--- src/rtl/seg7_scan_driver.sv ---
// seg7_scan_driver: time-multiplexed common-anode 7-segment driver with snapshot, LZ blanking and dead time
module seg7_scan_driver #(
    parameter int NUM_DIGITS  = 4,
    parameter int REFRESH_DIV = 100000,
    parameter int HEX_MODE    = 0,
    parameter int LZ_BLANK    = 1
) (
    input  logic                    clk,
    input  logic                    rst,
    input  logic                    enable,
    input  logic                    update,
    input  logic [4*NUM_DIGITS-1:0] digits_in,
    input  logic [NUM_DIGITS-1:0]   dp_in,
    input  logic [NUM_DIGITS-1:0]   blank_in,
    output logic [6:0]              seg,
    output logic                    dp,
    output logic [NUM_DIGITS-1:0]   an,
    output logic [(NUM_DIGITS > 1 ? $clog2(NUM_DIGITS) : 1)-1:0] scan_idx
);
    localparam int IW = NUM_DIGITS > 1 ? $clog2(NUM_DIGITS) : 1;
    localparam int CW = $clog2(REFRESH_DIV);

    logic [4*NUM_DIGITS-1:0] digits_q;
    logic [NUM_DIGITS-1:0]   dp_q, blank_q, an_q, an_d;
    logic [CW-1:0]           cnt_q, cnt_d;
    logic [IW-1:0]           idx_q, idx_d, sidx_q, sidx_d;
    logic [6:0]              seg_q, seg_d, glyph;
    logic                    dpo_q, dpo_d, tick, dark, zero_above, lz, blk, dpr;
    logic [3:0]              nib;

    function automatic logic [6:0] decode(input logic [3:0] n);
        case (n)
            4'h0: decode = 7'b0000001;
            4'h1: decode = 7'b1001111;
            4'h2: decode = 7'b0010010;
            4'h3: decode = 7'b0000110;
            4'h4: decode = 7'b1001100;
            4'h5: decode = 7'b0100100;
            4'h6: decode = 7'b0100000;
            4'h7: decode = 7'b0001111;
            4'h8: decode = 7'b0000000;
            4'h9: decode = 7'b0000100;
            4'hA: decode = HEX_MODE != 0 ? 7'b0001000 : 7'h7F;
            4'hB: decode = HEX_MODE != 0 ? 7'b1100000 : 7'h7F;
            4'hC: decode = HEX_MODE != 0 ? 7'b0110001 : 7'h7F;
            4'hD: decode = HEX_MODE != 0 ? 7'b1000010 : 7'h7F;
            4'hE: decode = HEX_MODE != 0 ? 7'b0110000 : 7'h7F;
            default: decode = HEX_MODE != 0 ? 7'b0111000 : 7'h7F;
        endcase
    endfunction

    always_comb begin
        tick  = cnt_q == CW'(REFRESH_DIV - 1);
        cnt_d = !enable || tick ? '0 : cnt_q + CW'(1);
        idx_d = !enable ? '0 : !tick ? idx_q : idx_q == IW'(NUM_DIGITS - 1) ? '0 : idx_q + IW'(1);
        nib = '0;
        dpr = 1'b0;
        blk = 1'b0;
        lz = 1'b0;
        zero_above = 1'b1;
        // walk from the most significant digit so zero_above covers this digit and all higher ones
        for (int i = NUM_DIGITS - 1; i >= 0; i--) begin
            zero_above = zero_above && digits_q[4*i +: 4] == 4'd0;
            if (idx_q == IW'(i)) begin
                nib = digits_q[4*i +: 4];
                dpr = dp_q[i];
                blk = blank_q[i];
                lz  = zero_above && i != 0;
            end
        end
        glyph  = decode(nib);
        dark   = !enable || cnt_q == '0;
        seg_d  = dark || blk || (LZ_BLANK != 0 && lz) ? 7'h7F : glyph;
        dpo_d  = dark || blk || !dpr;
        an_d   = dark ? '1 : ~(NUM_DIGITS'(1) << idx_q);
        sidx_d = enable ? idx_q : '0;
    end

    always_ff @(posedge clk) begin
        if (rst) begin
            digits_q <= '0;
            dp_q     <= '0;
            blank_q  <= '0;
            cnt_q    <= '0;
            idx_q    <= '0;
            seg_q    <= 7'h7F;
            dpo_q    <= 1'b1;
            an_q     <= '1;
            sidx_q   <= '0;
        end else begin
            if (update) begin
                digits_q <= digits_in;
                dp_q     <= dp_in;
                blank_q  <= blank_in;
            end
            cnt_q  <= cnt_d;
            idx_q  <= idx_d;
            seg_q  <= seg_d;
            dpo_q  <= dpo_d;
            an_q   <= an_d;
            sidx_q <= sidx_d;
        end
    end

    assign seg      = seg_q;
    assign dp       = dpo_q;
    assign an       = an_q;
    assign scan_idx = sidx_q;
endmodule

--- config.mk ---
export PLATFORM = ihp-sg13g2
export DESIGN_NAME = seg7_scan_driver
export DESIGN_NICKNAME = d
export VERILOG_FILES = /design/src/rtl/seg7_scan_driver.sv
export SDC_FILE = /design/constraint.sdc
export NUM_CORES = 1
export LEC_CHECK = 0
export BUFFER_PORTS_ARGS = -buffer_cell sg13g2_buf_1
export CAP_MARGIN = 20
export CORE_AREA = 18 18 115 118
export DETAILED_ROUTE_END_ITERATION = 12
export DIE_AREA = 0 0 133 136
export PLACE_DENSITY = 0.8
export SLEW_MARGIN = 40
export SYNTH_ARGS = -nofsm -noshare
export SYNTH_HDL_FRONTEND = slang
export SYNTH_SLANG_ARGS = --single-unit
--- constraint.sdc ---
create_clock -name clk -period 3 [get_ports clk]
set_input_delay 0.15 -clock clk [delete_from_list [all_inputs] [get_ports clk]]
set_output_delay 0.15 -clock clk [all_outputs]
set_load 0.005 [all_outputs]
==> impl_metrics.yaml, run 1 <==
outcome:
  status: "finished, violations left"
  violations: "max-fanout violations"
setup_path:
  cp_slowest_cell: "mux4_1"
  regToRegSetupSlack_ns: 1.60
  rr_worst_depth: 6
  start_kind: "register"
  path_class: "reg2reg"
  max_stage_delay_ns: 0.34
  timing.rr.end: "seg[3]$_SDFF_PP1_"
  cp.required_ns: 3.21
  path_cells: "buf_1 -> mux4_1 -> nor2b_1 -> nand2b_1 -> a21o_1 -> nand3_1"
  critPathMaxFanout: 8
  critPathArrivalTime_ns: 1.61
  worstReg2RegStart: "idx_q[0]$_SDFFE_PP0P_"
  worstSetupEndpointType: "register"
power:
  p_per_area_nw_per_um2: 273.4
  p_leak_nw: 229.0
  ir_drop_uv: 2606
die:
  die_h_um: 136
  fp-row-count: 26
  coreArea_um2: 9482
  chipWidth_um: 133
  dieArea_um2: 18090
  ioPinCount: 42
  tap-cell-count: 0
  start_util_pct: 52.39
synthesis:
  synthFlopType: "dfrbpq_1"
  yosysWarnings: 1
  syn-cell-area_um2: 4968
  yosysSeqAreaShare_pct: 56.21
  synth_area_per_cell_um2: 18.40
  yosysUniqueCellTypes: 30
  ys_ff_latch: 57
  synthCells: 270
clock_network:
  cts_tree: "built"
  clk_pin_slew_ns: 0.03
  htree_levels: 4
  cts_setup_buffers: 0
  clkSinkCount: 57
  clock_latency_ns: 0.33
  clockBufferDepth: 2
  cts_buffers: 17
  clock-root-buffer: "buf_4"
min_path:
  min_path_cells: 3
  hp-class: "in2reg"
  worstHoldEndpoint: "digits_q[14]$_SDFFE_PP0P_"
  worstHoldStart: "digits_in[14]"
global_routing:
  grtUsageTotal_pct: 7.082
  grt_pass1_vias: 2296
  grt_pass1_wl_mm: 14.02
  grt_max_degree: 17
  antenna_found_initial: 0
  overflow: 0
drt:
  wl_per_cell_um: 20.35
  drt-metal2-wl_mm: 4.779
  drtIter0Drc: 168
  wl_metal4_um: 243
  via_per_inst: 5.182
  drc: 0
  wl_metal3_mm: 3.454
  dr.pass1.iters: 4
  via_count: 2161
  antenna_left: 0
  totalWireLength_mm: 8.484
sta:
  fin_worst_skew_ns: 0.004750
  worst_pin_slew_ns: 0.3024
  setup_tns_ns: 0
  drv_fanout: 1
  max_freq_mhz: 715.8
  fin_crit_ns: 1.397
  setup_viol: 0
  final.setup.worst_slack_ns: 1.603
  rsz0062_at_grt: "no"
  fin_crit_sh_pct: 46.57
  finalHoldViolCount: 0
  maxSlewViolCount: 0
  max-slew-margin-rel_pct: 87.94
final_layout:
  nNetsFinal: 440
  layout.cells.most_common: "buf_1"
  layout_common_cells: "59 x buf_1, 57 x dfrbpq_1, 57 x tiehi, 38 x nand2_1"
  nFillCells: 448
  diodes: 0
  area_growth_pct: 29.15
  drive_above_1_share_pct: 4.796
placed_design:
  io_buffers: 41
  place_ws_ns: 1.626
  gp_congestion: 0.5170
  dp.final_hpwl_mm: 5.956
job:
  max_cap_violations: 0
-- per-layer routing --
metal | vias up | share of wire [%] | GRT usage [%]
Metal5 | - | 0.083 | 0
Metal4 | 2 | 2.9 | 0.1084
Metal3 | 40 | 41 | 9.929
Metal2 | 930 | 56 | 19.72
Metal1 | 1189 | - | -
-- cell families (layout without fill, tap and decap cells) --
kind of cell | count (synthesis) | after routing | share of synthesized area (%)
AOI/OAI and AO/OA | 39 | 39 | 7.376
muxes | 6 | 6 | 4.602
buffers and inverters | 16 | 107 | 3.543
xor gates and xnor gates | 18 | 18 | 5.259
and+or+nand+nor | 133 | 133 | 22.86
other | 1 | 57 | 0.1461
DFF | 57 | 57 | 56.21
-- worst max-delay path by stage --
| stage | to | slack (ns) | cells after the start | startpoint |
|---|---|---|---|---|
| 3_3_place_gp | seg[1]$_SDFF_PP1_ | 1.63 | 6 | idx_q[0]$_SDFFE_PP0P_ |
| 5_1_grt | cnt_q[9]$_SDFF_PP0_ | 1.44 | 7 | cnt_q[11]$_SDFF_PP0_ |
| 3_5_place_dp | seg[3]$_SDFF_PP1_ | 1.63 | 6 | idx_q[0]$_SDFFE_PP0P_ |
| 4_1_cts | seg[3]$_SDFF_PP1_ | 1.62 | 6 | idx_q[0]$_SDFFE_PP0P_ |
| 2_1_floorplan | seg[0]$_SDFF_PP1_ | 1.93 | 5 | idx_q[0]$_SDFFE_PP0P_ |
| 6_report | seg[3]$_SDFF_PP1_ | 1.60 | 6 | idx_q[0]$_SDFFE_PP0P_ |
-- critical path, delay by kind of cell, from the launching register on --
family | cells | cell delay, ns
simple gates | 3 | 0.30
flops | 1 | 0.22
mux | 1 | 0.34
buf+inv | 1 | 0.29
compound gates | 1 | 0.13
-- report_power, final --
group / internal (W) / switching [W]
Combinational: 0.0000449 / 0.0000438
Clock: 0.000408 / 0.000217
Sequential: 0.00103 / 0.00000931
Total: 0.00148 / 0.000270
-- cells in the mapped netlist (2+ instances only) --
cell	count	area [um2]
dfrbpq_1	57	2792
nand2_1	38	275.8
nand2b_1	29	263.1
nor2_1	29	210.5
a21oi_1	27	244.9
xor2_1	11	159.7
buf_1	8	58.06
nand3_1	8	72.58
o21ai_1	8	72.58
xnor2_1	7	101.6
and2_1	6	54.43
mux4_1	6	228.6
nor4_1	6	65.32
and4_1	4	58.06
nand4_1	4	43.55
inv_1	3	16.33
nor2b_1	3	27.22
a22oi_1	2	21.70
buf_2	2	18.14
nor3_1	2	18.14
-- state kept, by name, summed over array words and instances, names as in the netlist --
register	flops
scan_idx	2
cnt_q	17
seg	7
dp	1
blank_q	4
an	4
dp_q	4
digits_q	16
idx_q	2
-- per-stage QoR --
stage	cells	utilization (%)	power, W	cell area, um2	hold WS (ns)
final	417	67.66	0.001754	6416	0.01170
after global routing	417	67.66	0.001814	6416	0.003348
after CTS	417	67.66	0.001761	6416	0.01209
after detailed placement	372	59.51	0.001118	5643	0.3013
after global placement	372	59.51	0.001115	5643	0.2965
after floorplan	326	-	0.001096	5374	0.2551
-- what timing repair did --
action / CTS / global route
hold endpoints to repair: 21 / 0
resized for setup: 0 / 0
hold buffers: 21 / 0
-- final cells by class --
class                           count  area (um2)  share of cell area, %
Sequential cell                    57        2792                  43.52
Multi-Input combinational cell    196        1992                  31.05
Timing Repair Buffer               80       771.1                  12.02
Tie cell                           57       413.7                  6.448
Clock buffer                       17       391.9                  6.109
Clock inverter                      7       38.10                 0.5939
Inverter                            3       16.33                 0.2545
Note: power is estimated with default switching activity, not from simulation.
==> inputs of run 2 (changes only) <==
--- a/config.mk
+++ b/config.mk
@@ -7,10 +7,10 @@
 export LEC_CHECK = 0
 export BUFFER_PORTS_ARGS = -buffer_cell sg13g2_buf_1
 export CAP_MARGIN = 20
-export CORE_AREA = 18 18 115 118
+export CORE_AREA = 18 18 118 121
 export DETAILED_ROUTE_END_ITERATION = 12
-export DIE_AREA = 0 0 133 136
-export PLACE_DENSITY = 0.8
+export DIE_AREA = 0 0 136 139
+export PLACE_DENSITY = 0.79
 export SLEW_MARGIN = 40
 export SYNTH_ARGS = -nofsm -noshare
 export SYNTH_HDL_FRONTEND = slang
==> constraint.sdc (replaced) <==
create_clock -name clk -period 1.27 [get_ports clk]
set_input_delay 0.0635 -clock clk [delete_from_list [all_inputs] [get_ports clk]]
set_output_delay 0.0635 -clock clk [all_outputs]
set_load 0.005 [all_outputs]
==> run 2 against run 1 <==
  * The flow still finishes with violations (max-fanout violations)
  * Hold slack improved by 0.049 ns
  * Sequential cell count unchanged
  * Non-clock buffer count is 11 higher
  * Clock skew rose by 0.00063 ns
  * Setup slack worse by 1.5 ns
  * Sequential share of layout area decreased by 1.0 points
  * Critical path type unchanged
  * Largest cell class unchanged
==> impl_metrics.yaml, run 2 (synthesis gave the netlist of run 1 again) <==
outcome:
  status: "finished, violations left"
  violations: "max-fanout violations"
drt:
  antenna_left: 0
  via_count: 2259
  totalWireLength_mm: 8.917
  drtIter0Drc: 129
  wl_per_cell_um: 20.83
  dr.pass1.iters: 4
  via_per_inst: 5.278
  drc: 0
final_layout:
  layout.cells.most_common: "buf_1"
  diodes: 0
  largest_register: "cnt_q"
  nNetsFinal: 451
  final_area_um2: 6574
  finalNonFillerCells: 428
  layout_common_cells: "63 x buf_1, 57 x dfrbpq_1, 57 x tiehi, 38 x nand2_1"
  largest_reg_flops: 17
  drive_above_1_share_pct: 5.140
  area_growth_pct: 32.32
  nFillCells: 486
global_routing:
  overflow: 0
  grt_pass1_wl_mm: 14.57
  grt_pass1_vias: 2310
  grt_max_degree: 17
  antenna_found_initial: 0
  grtUsageTotal_pct: 7.017
sta:
  finalHoldViolCount: 0
  setup_viol: 0
  drv_fanout: 1
  fin_crit_ns: 1.173
  max_freq_mhz: 852.3
  max-slew-margin-rel_pct: 91.14
  maxSlewViolCount: 0
  rsz0062_at_grt: "no"
  fin_crit_sh_pct: 92.38
  worst_pin_slew_ns: 0.2223
  setup_tns_ns: 0
  hold_ws_ns: 0.06089
  fin_worst_skew_ns: 0.005378
setup_path:
  critPathMaxFanout: 8
  crit_top_cell: "buf_1"
  cp.required_ns: 1.48
  worstSetupEndpointType: "register"
  path_class: "reg2reg"
  cp_slowest_cell: "dfrbpq_1"
  start_kind: "register"
  cp_num_buf_inv: 2
  critPathArrivalTime_ns: 1.38
  path_cells: "buf_1 -> mux4_1 -> buf_1 -> nand2b_1 -> a21oi_1 -> nand2_1"
  max_stage_delay_ns: 0.30
  cp_top_family: "buffers and inverters"
clock_network:
  clockBufferDepth: 2
  clock-root-buffer: "buf_4"
  cts_resized: 0
  htree_levels: 4
  clock_latency_ns: 0.33
  cts_buffers: 17
  cts_tree: "built"
  clkSinkCount: 57
  clk_pin_slew_ns: 0.03
job:
  max_cap_violations: 0
die:
  tap-cell-count: 0
  dieArea_um2: 18900
  ioPinCount: 42
  fp-row-count: 27
  coreArea_um2: 10140
  start_util_pct: 48.99
  die_h_um: 139
  chipWidth_um: 136
min_path:
  hp-class: "in2reg"
power:
  p_leak_nw: 266.0
  total_power_w: 0.004191
  ir_drop_uv: 7602
  p_per_area_nw_per_um2: 637.5
placed_design:
  dp.final_hpwl_mm: 6.113
  io_buffers: 41
  placed_cell_area_um2: 5695
  dpl.cell_count: 377
  gp_congestion: 0.5203
==> run 2: cell type report <==
class / instances / area [um2] / share of cell area, %
flip-flops and latches: 57 / 2792 / 42.48
multi-input cells: 196 / 1992 / 30.31
inverters: 3 / 16.33 / 0.2484
tie cells: 57 / 413.7 / 6.293
clock inverters: 7 / 38.10 / 0.5796
clock buffers: 17 / 391.9 / 5.962
repair buffers: 91 / 929.0 / 14.13
==> run 2: per-layer routing <==
layer / wire length [um] / vias to the layer above / global-route usage, %
Metal3: 3663 / 63 / 10.35
Metal4: 304 / 0 / 0
Metal2: 4949 / 982 / 18.50
Metal5: 0 / - / 0
Metal1: - / 1214 / -
==> run 2: report_power, final <==
part / internal [W] / switching, W
registers: 0.00243 / 0.0000237
clock network: 0.000964 / 0.000540
logic: 0.000121 / 0.000108
total: 0.00352 / 0.000671
==> run 2: what timing repair did <==
item                                   CTS  global route
hold buffers                            26             0
endpoints found under the hold margin   24             0
setup buffers                            0             1
setup endpoints to repair                0             8
==> run 2: worst paths after layout <==
| kind | start | end | slack (ns) | depth (start not counted) |
|---|---|---|---|---|
| max | idx_q[0]$_SDFFE_PP0P_ | seg[2]$_SDFF_PP1_ | 0.1 | 6 |
| min reg2reg | dp_q[0]$_SDFFE_PP0P_ | dp_q[0]$_SDFFE_PP0P_ | 0.32 | 2 |
| min | rst | dp_q[0]$_SDFFE_PP0P_ | 0.06 | 3 |
| max reg2reg | idx_q[0]$_SDFFE_PP0P_ | seg[2]$_SDFF_PP1_ | 0.1 | 6 |
==> run 2: worst min-delay path: stages <==
cell and delay (ns):
buf_1 0.08, buf_1 0.16, a21oi_1 0.05
==> run 2: through the flow <==
stage	util [%]	worst slack [ns]
final	64.82	0.09676
after global routing	64.82	0.009732
after CTS	64.59	0.07009
after detailed placement	56.16	0.07979
after global placement	56.16	0.1269
after floorplan	-	0.2000
==> inputs of run 3 (changes only) <==
--- a/config.mk
+++ b/config.mk
@@ -7,10 +7,10 @@
 export LEC_CHECK = 0
 export BUFFER_PORTS_ARGS = -buffer_cell sg13g2_buf_1
 export CAP_MARGIN = 20
-export CORE_AREA = 18 18 118 121
+export CORE_AREA = 18 18 125 128
 export DETAILED_ROUTE_END_ITERATION = 12
-export DIE_AREA = 0 0 136 139
-export PLACE_DENSITY = 0.79
+export DIE_AREA = 0 0 143 146
+export PLACE_DENSITY = 0.71
 export SLEW_MARGIN = 40
 export SYNTH_ARGS = -nofsm -noshare
 export SYNTH_HDL_FRONTEND = slang
==> run 3 against run 2 <==
  * Clock-buffer cell count is the same
  * Cell count grew 1.4%
  * Critical path type unchanged
  * Highest routed layer unchanged
  * Largest cell class unchanged
  * Routed wire length shrank 6.7%
  * Register-to-register slack is essentially flat
  * The flow still finishes with violations (max-fanout violations)
  * Largest power group unchanged
  * Sequential power is essentially flat
==> impl_metrics.yaml, run 3 (synthesis gave the netlist of run 1 again) <==
outcome:
  status: "finished, violations left"
  violations: "max-fanout violations"
sta:
  fin_crit_sh_pct: 92.59
  rsz0062_at_grt: "no"
  max-slew-margin-rel_pct: 90.80
  setup_viol: 0
  final.setup.worst_slack_ns: 0.09406
  maxSlewViolCount: 0
  setup_tns_ns: 0
  worst_pin_slew_ns: 0.2306
  finalHoldViolCount: 0
  fin_worst_skew_ns: 0.002861
  max_freq_mhz: 850.4
  hold_ws_ns: 0.01791
  fin_crit_ns: 1.176
  drv_fanout: 1
placed_design:
  place_ws_ns: 0.09570
  io_buffers: 41
  placed_cell_area_um2: 5703
  dp.final_hpwl_mm: 6.001
  gp_congestion: 0.5325
min_path:
  hp-class: "in2reg"
clock_network:
  cts_setup_buffers: 0
  clockBufferDepth: 2
  clkSinkCount: 57
  clock_latency_ns: 0.33
  cts_tree: "built"
  cts_buffers: 17
  clk_pin_slew_ns: 0.03
  htree_levels: 4
  clock-root-buffer: "buf_4"
die:
  tap-cell-count: 0
  ioPinCount: 42
  die_h_um: 146
  coreArea_um2: 11280
  fp-row-count: 28
  start_util_pct: 44.05
  chipWidth_um: 143
  dieArea_um2: 20880
setup_path:
  worstSetupEndpointType: "register"
  path_class: "reg2reg"
  start_kind: "register"
  cp.required_ns: 1.48
  critPathArrivalTime_ns: 1.38
  critPathMaxFanout: 7
global_routing:
  use_metal2_pct: 15.16
  use_metal3_pct: 9.239
  grt_use_metal4_pct: 0
  antenna_found_initial: 0
  grt_pass1_wl_mm: 13.81
  overflow: 0
  busiest_layer: "Metal2"
  grt_max_degree: 17
  grt_pass1_vias: 2379
  grtUsageTotal_pct: 5.960
power:
  ir_drop_uv: 7401
  p_per_area_nw_per_um2: 626.9
  p_leak_nw: 324.1
final_layout:
  layout.cells.most_common: "buf_1"
  largest_reg_flops: 17
  postLayoutCoreUtil_pct: 59.03
  diodes: 0
  final_area_um2: 6657
  nFillCells: 609
  largest_register: "cnt_q"
  area_growth_pct: 34.00
  layout_common_cells: "64 x buf_1, 57 x tiehi, 56 x dfrbpq_1, 38 x nand2_1, 32 x dlygate4sd3_1"
  drive_above_1_share_pct: 5.069
  nNetsFinal: 457
drt:
  antenna_left: 0
  drc: 0
  totalWireLength_mm: 8.318
  via_per_inst: 5.041
  via_count: 2188
  drtIter0Drc: 135
  dr.pass1.iters: 4
  wl_per_cell_um: 19.17
job:
  max_cap_violations: 0
## run 3: repair_timing
action                                  in CTS  in global routing
hold buffers                                32                  0
endpoints found under the hold margin       24                  0
endpoints found under the setup margin       0                  1
gates resized for setup                      0                  1
## run 3: report_power, final
part | internal, W | switching, W
logic | 0.000128 | 0.000104
registers | 0.00244 | 0.0000224
clock network | 0.000963 | 0.000521
total | 0.00353 | 0.000647
## run 3: path summary, 6_finish.rpt
kind	slack, ns	from	to	depth (start not counted)
max reg2reg	0.09	idx_q[1]$_SDFFE_PP0P_	seg[3]$_SDFF_PP1_	5
max	0.09	idx_q[1]$_SDFFE_PP0P_	seg[3]$_SDFF_PP1_	5
min	0.02	enable	scan_idx[1]$_SDFF_PP0_	3
min reg2reg	0.31	dp_q[3]$_SDFFE_PP0P_	dp_q[3]$_SDFFE_PP0P_	2
## run 3: per-stage QoR
step | power, W | std cells
global placement | 0.002642 | 378
global route | 0.004330 | 434
detailed placement | 0.002646 | 378
finish | 0.004173 | 434
CTS | 0.004199 | 434
floorplan | 0.002588 | 326
## run 3: area by class of cell
cell class	count	area [um2]	area share, %
timing repair buffer	97	1011	15.18
tie	57	413.7	6.214
sequential	57	2794	41.97
inverter	3	16.33	0.2453
clock inverter	7	38.10	0.5724
clock buffer	17	391.9	5.887
multi-input combinational	196	1992	29.93
## run 3: metal layers
layer / share of wire (%) / wire length (um) / vias up
Metal1: - / - / 1229
Metal2: 55 / 4611 / 933
Metal3: 43 / 3600 / 26
Metal4: 1.3 / 106 / 0
Metal5: 0 / 0 / -
## run 3: critical path: stages, from the launching register on
cell and delay [ns]:
dfrbpq_1 0.32, mux4_1 0.31, buf_1 0.14, nand2b_1 0.12
a21o_1 0.13, nand3_1 0.04
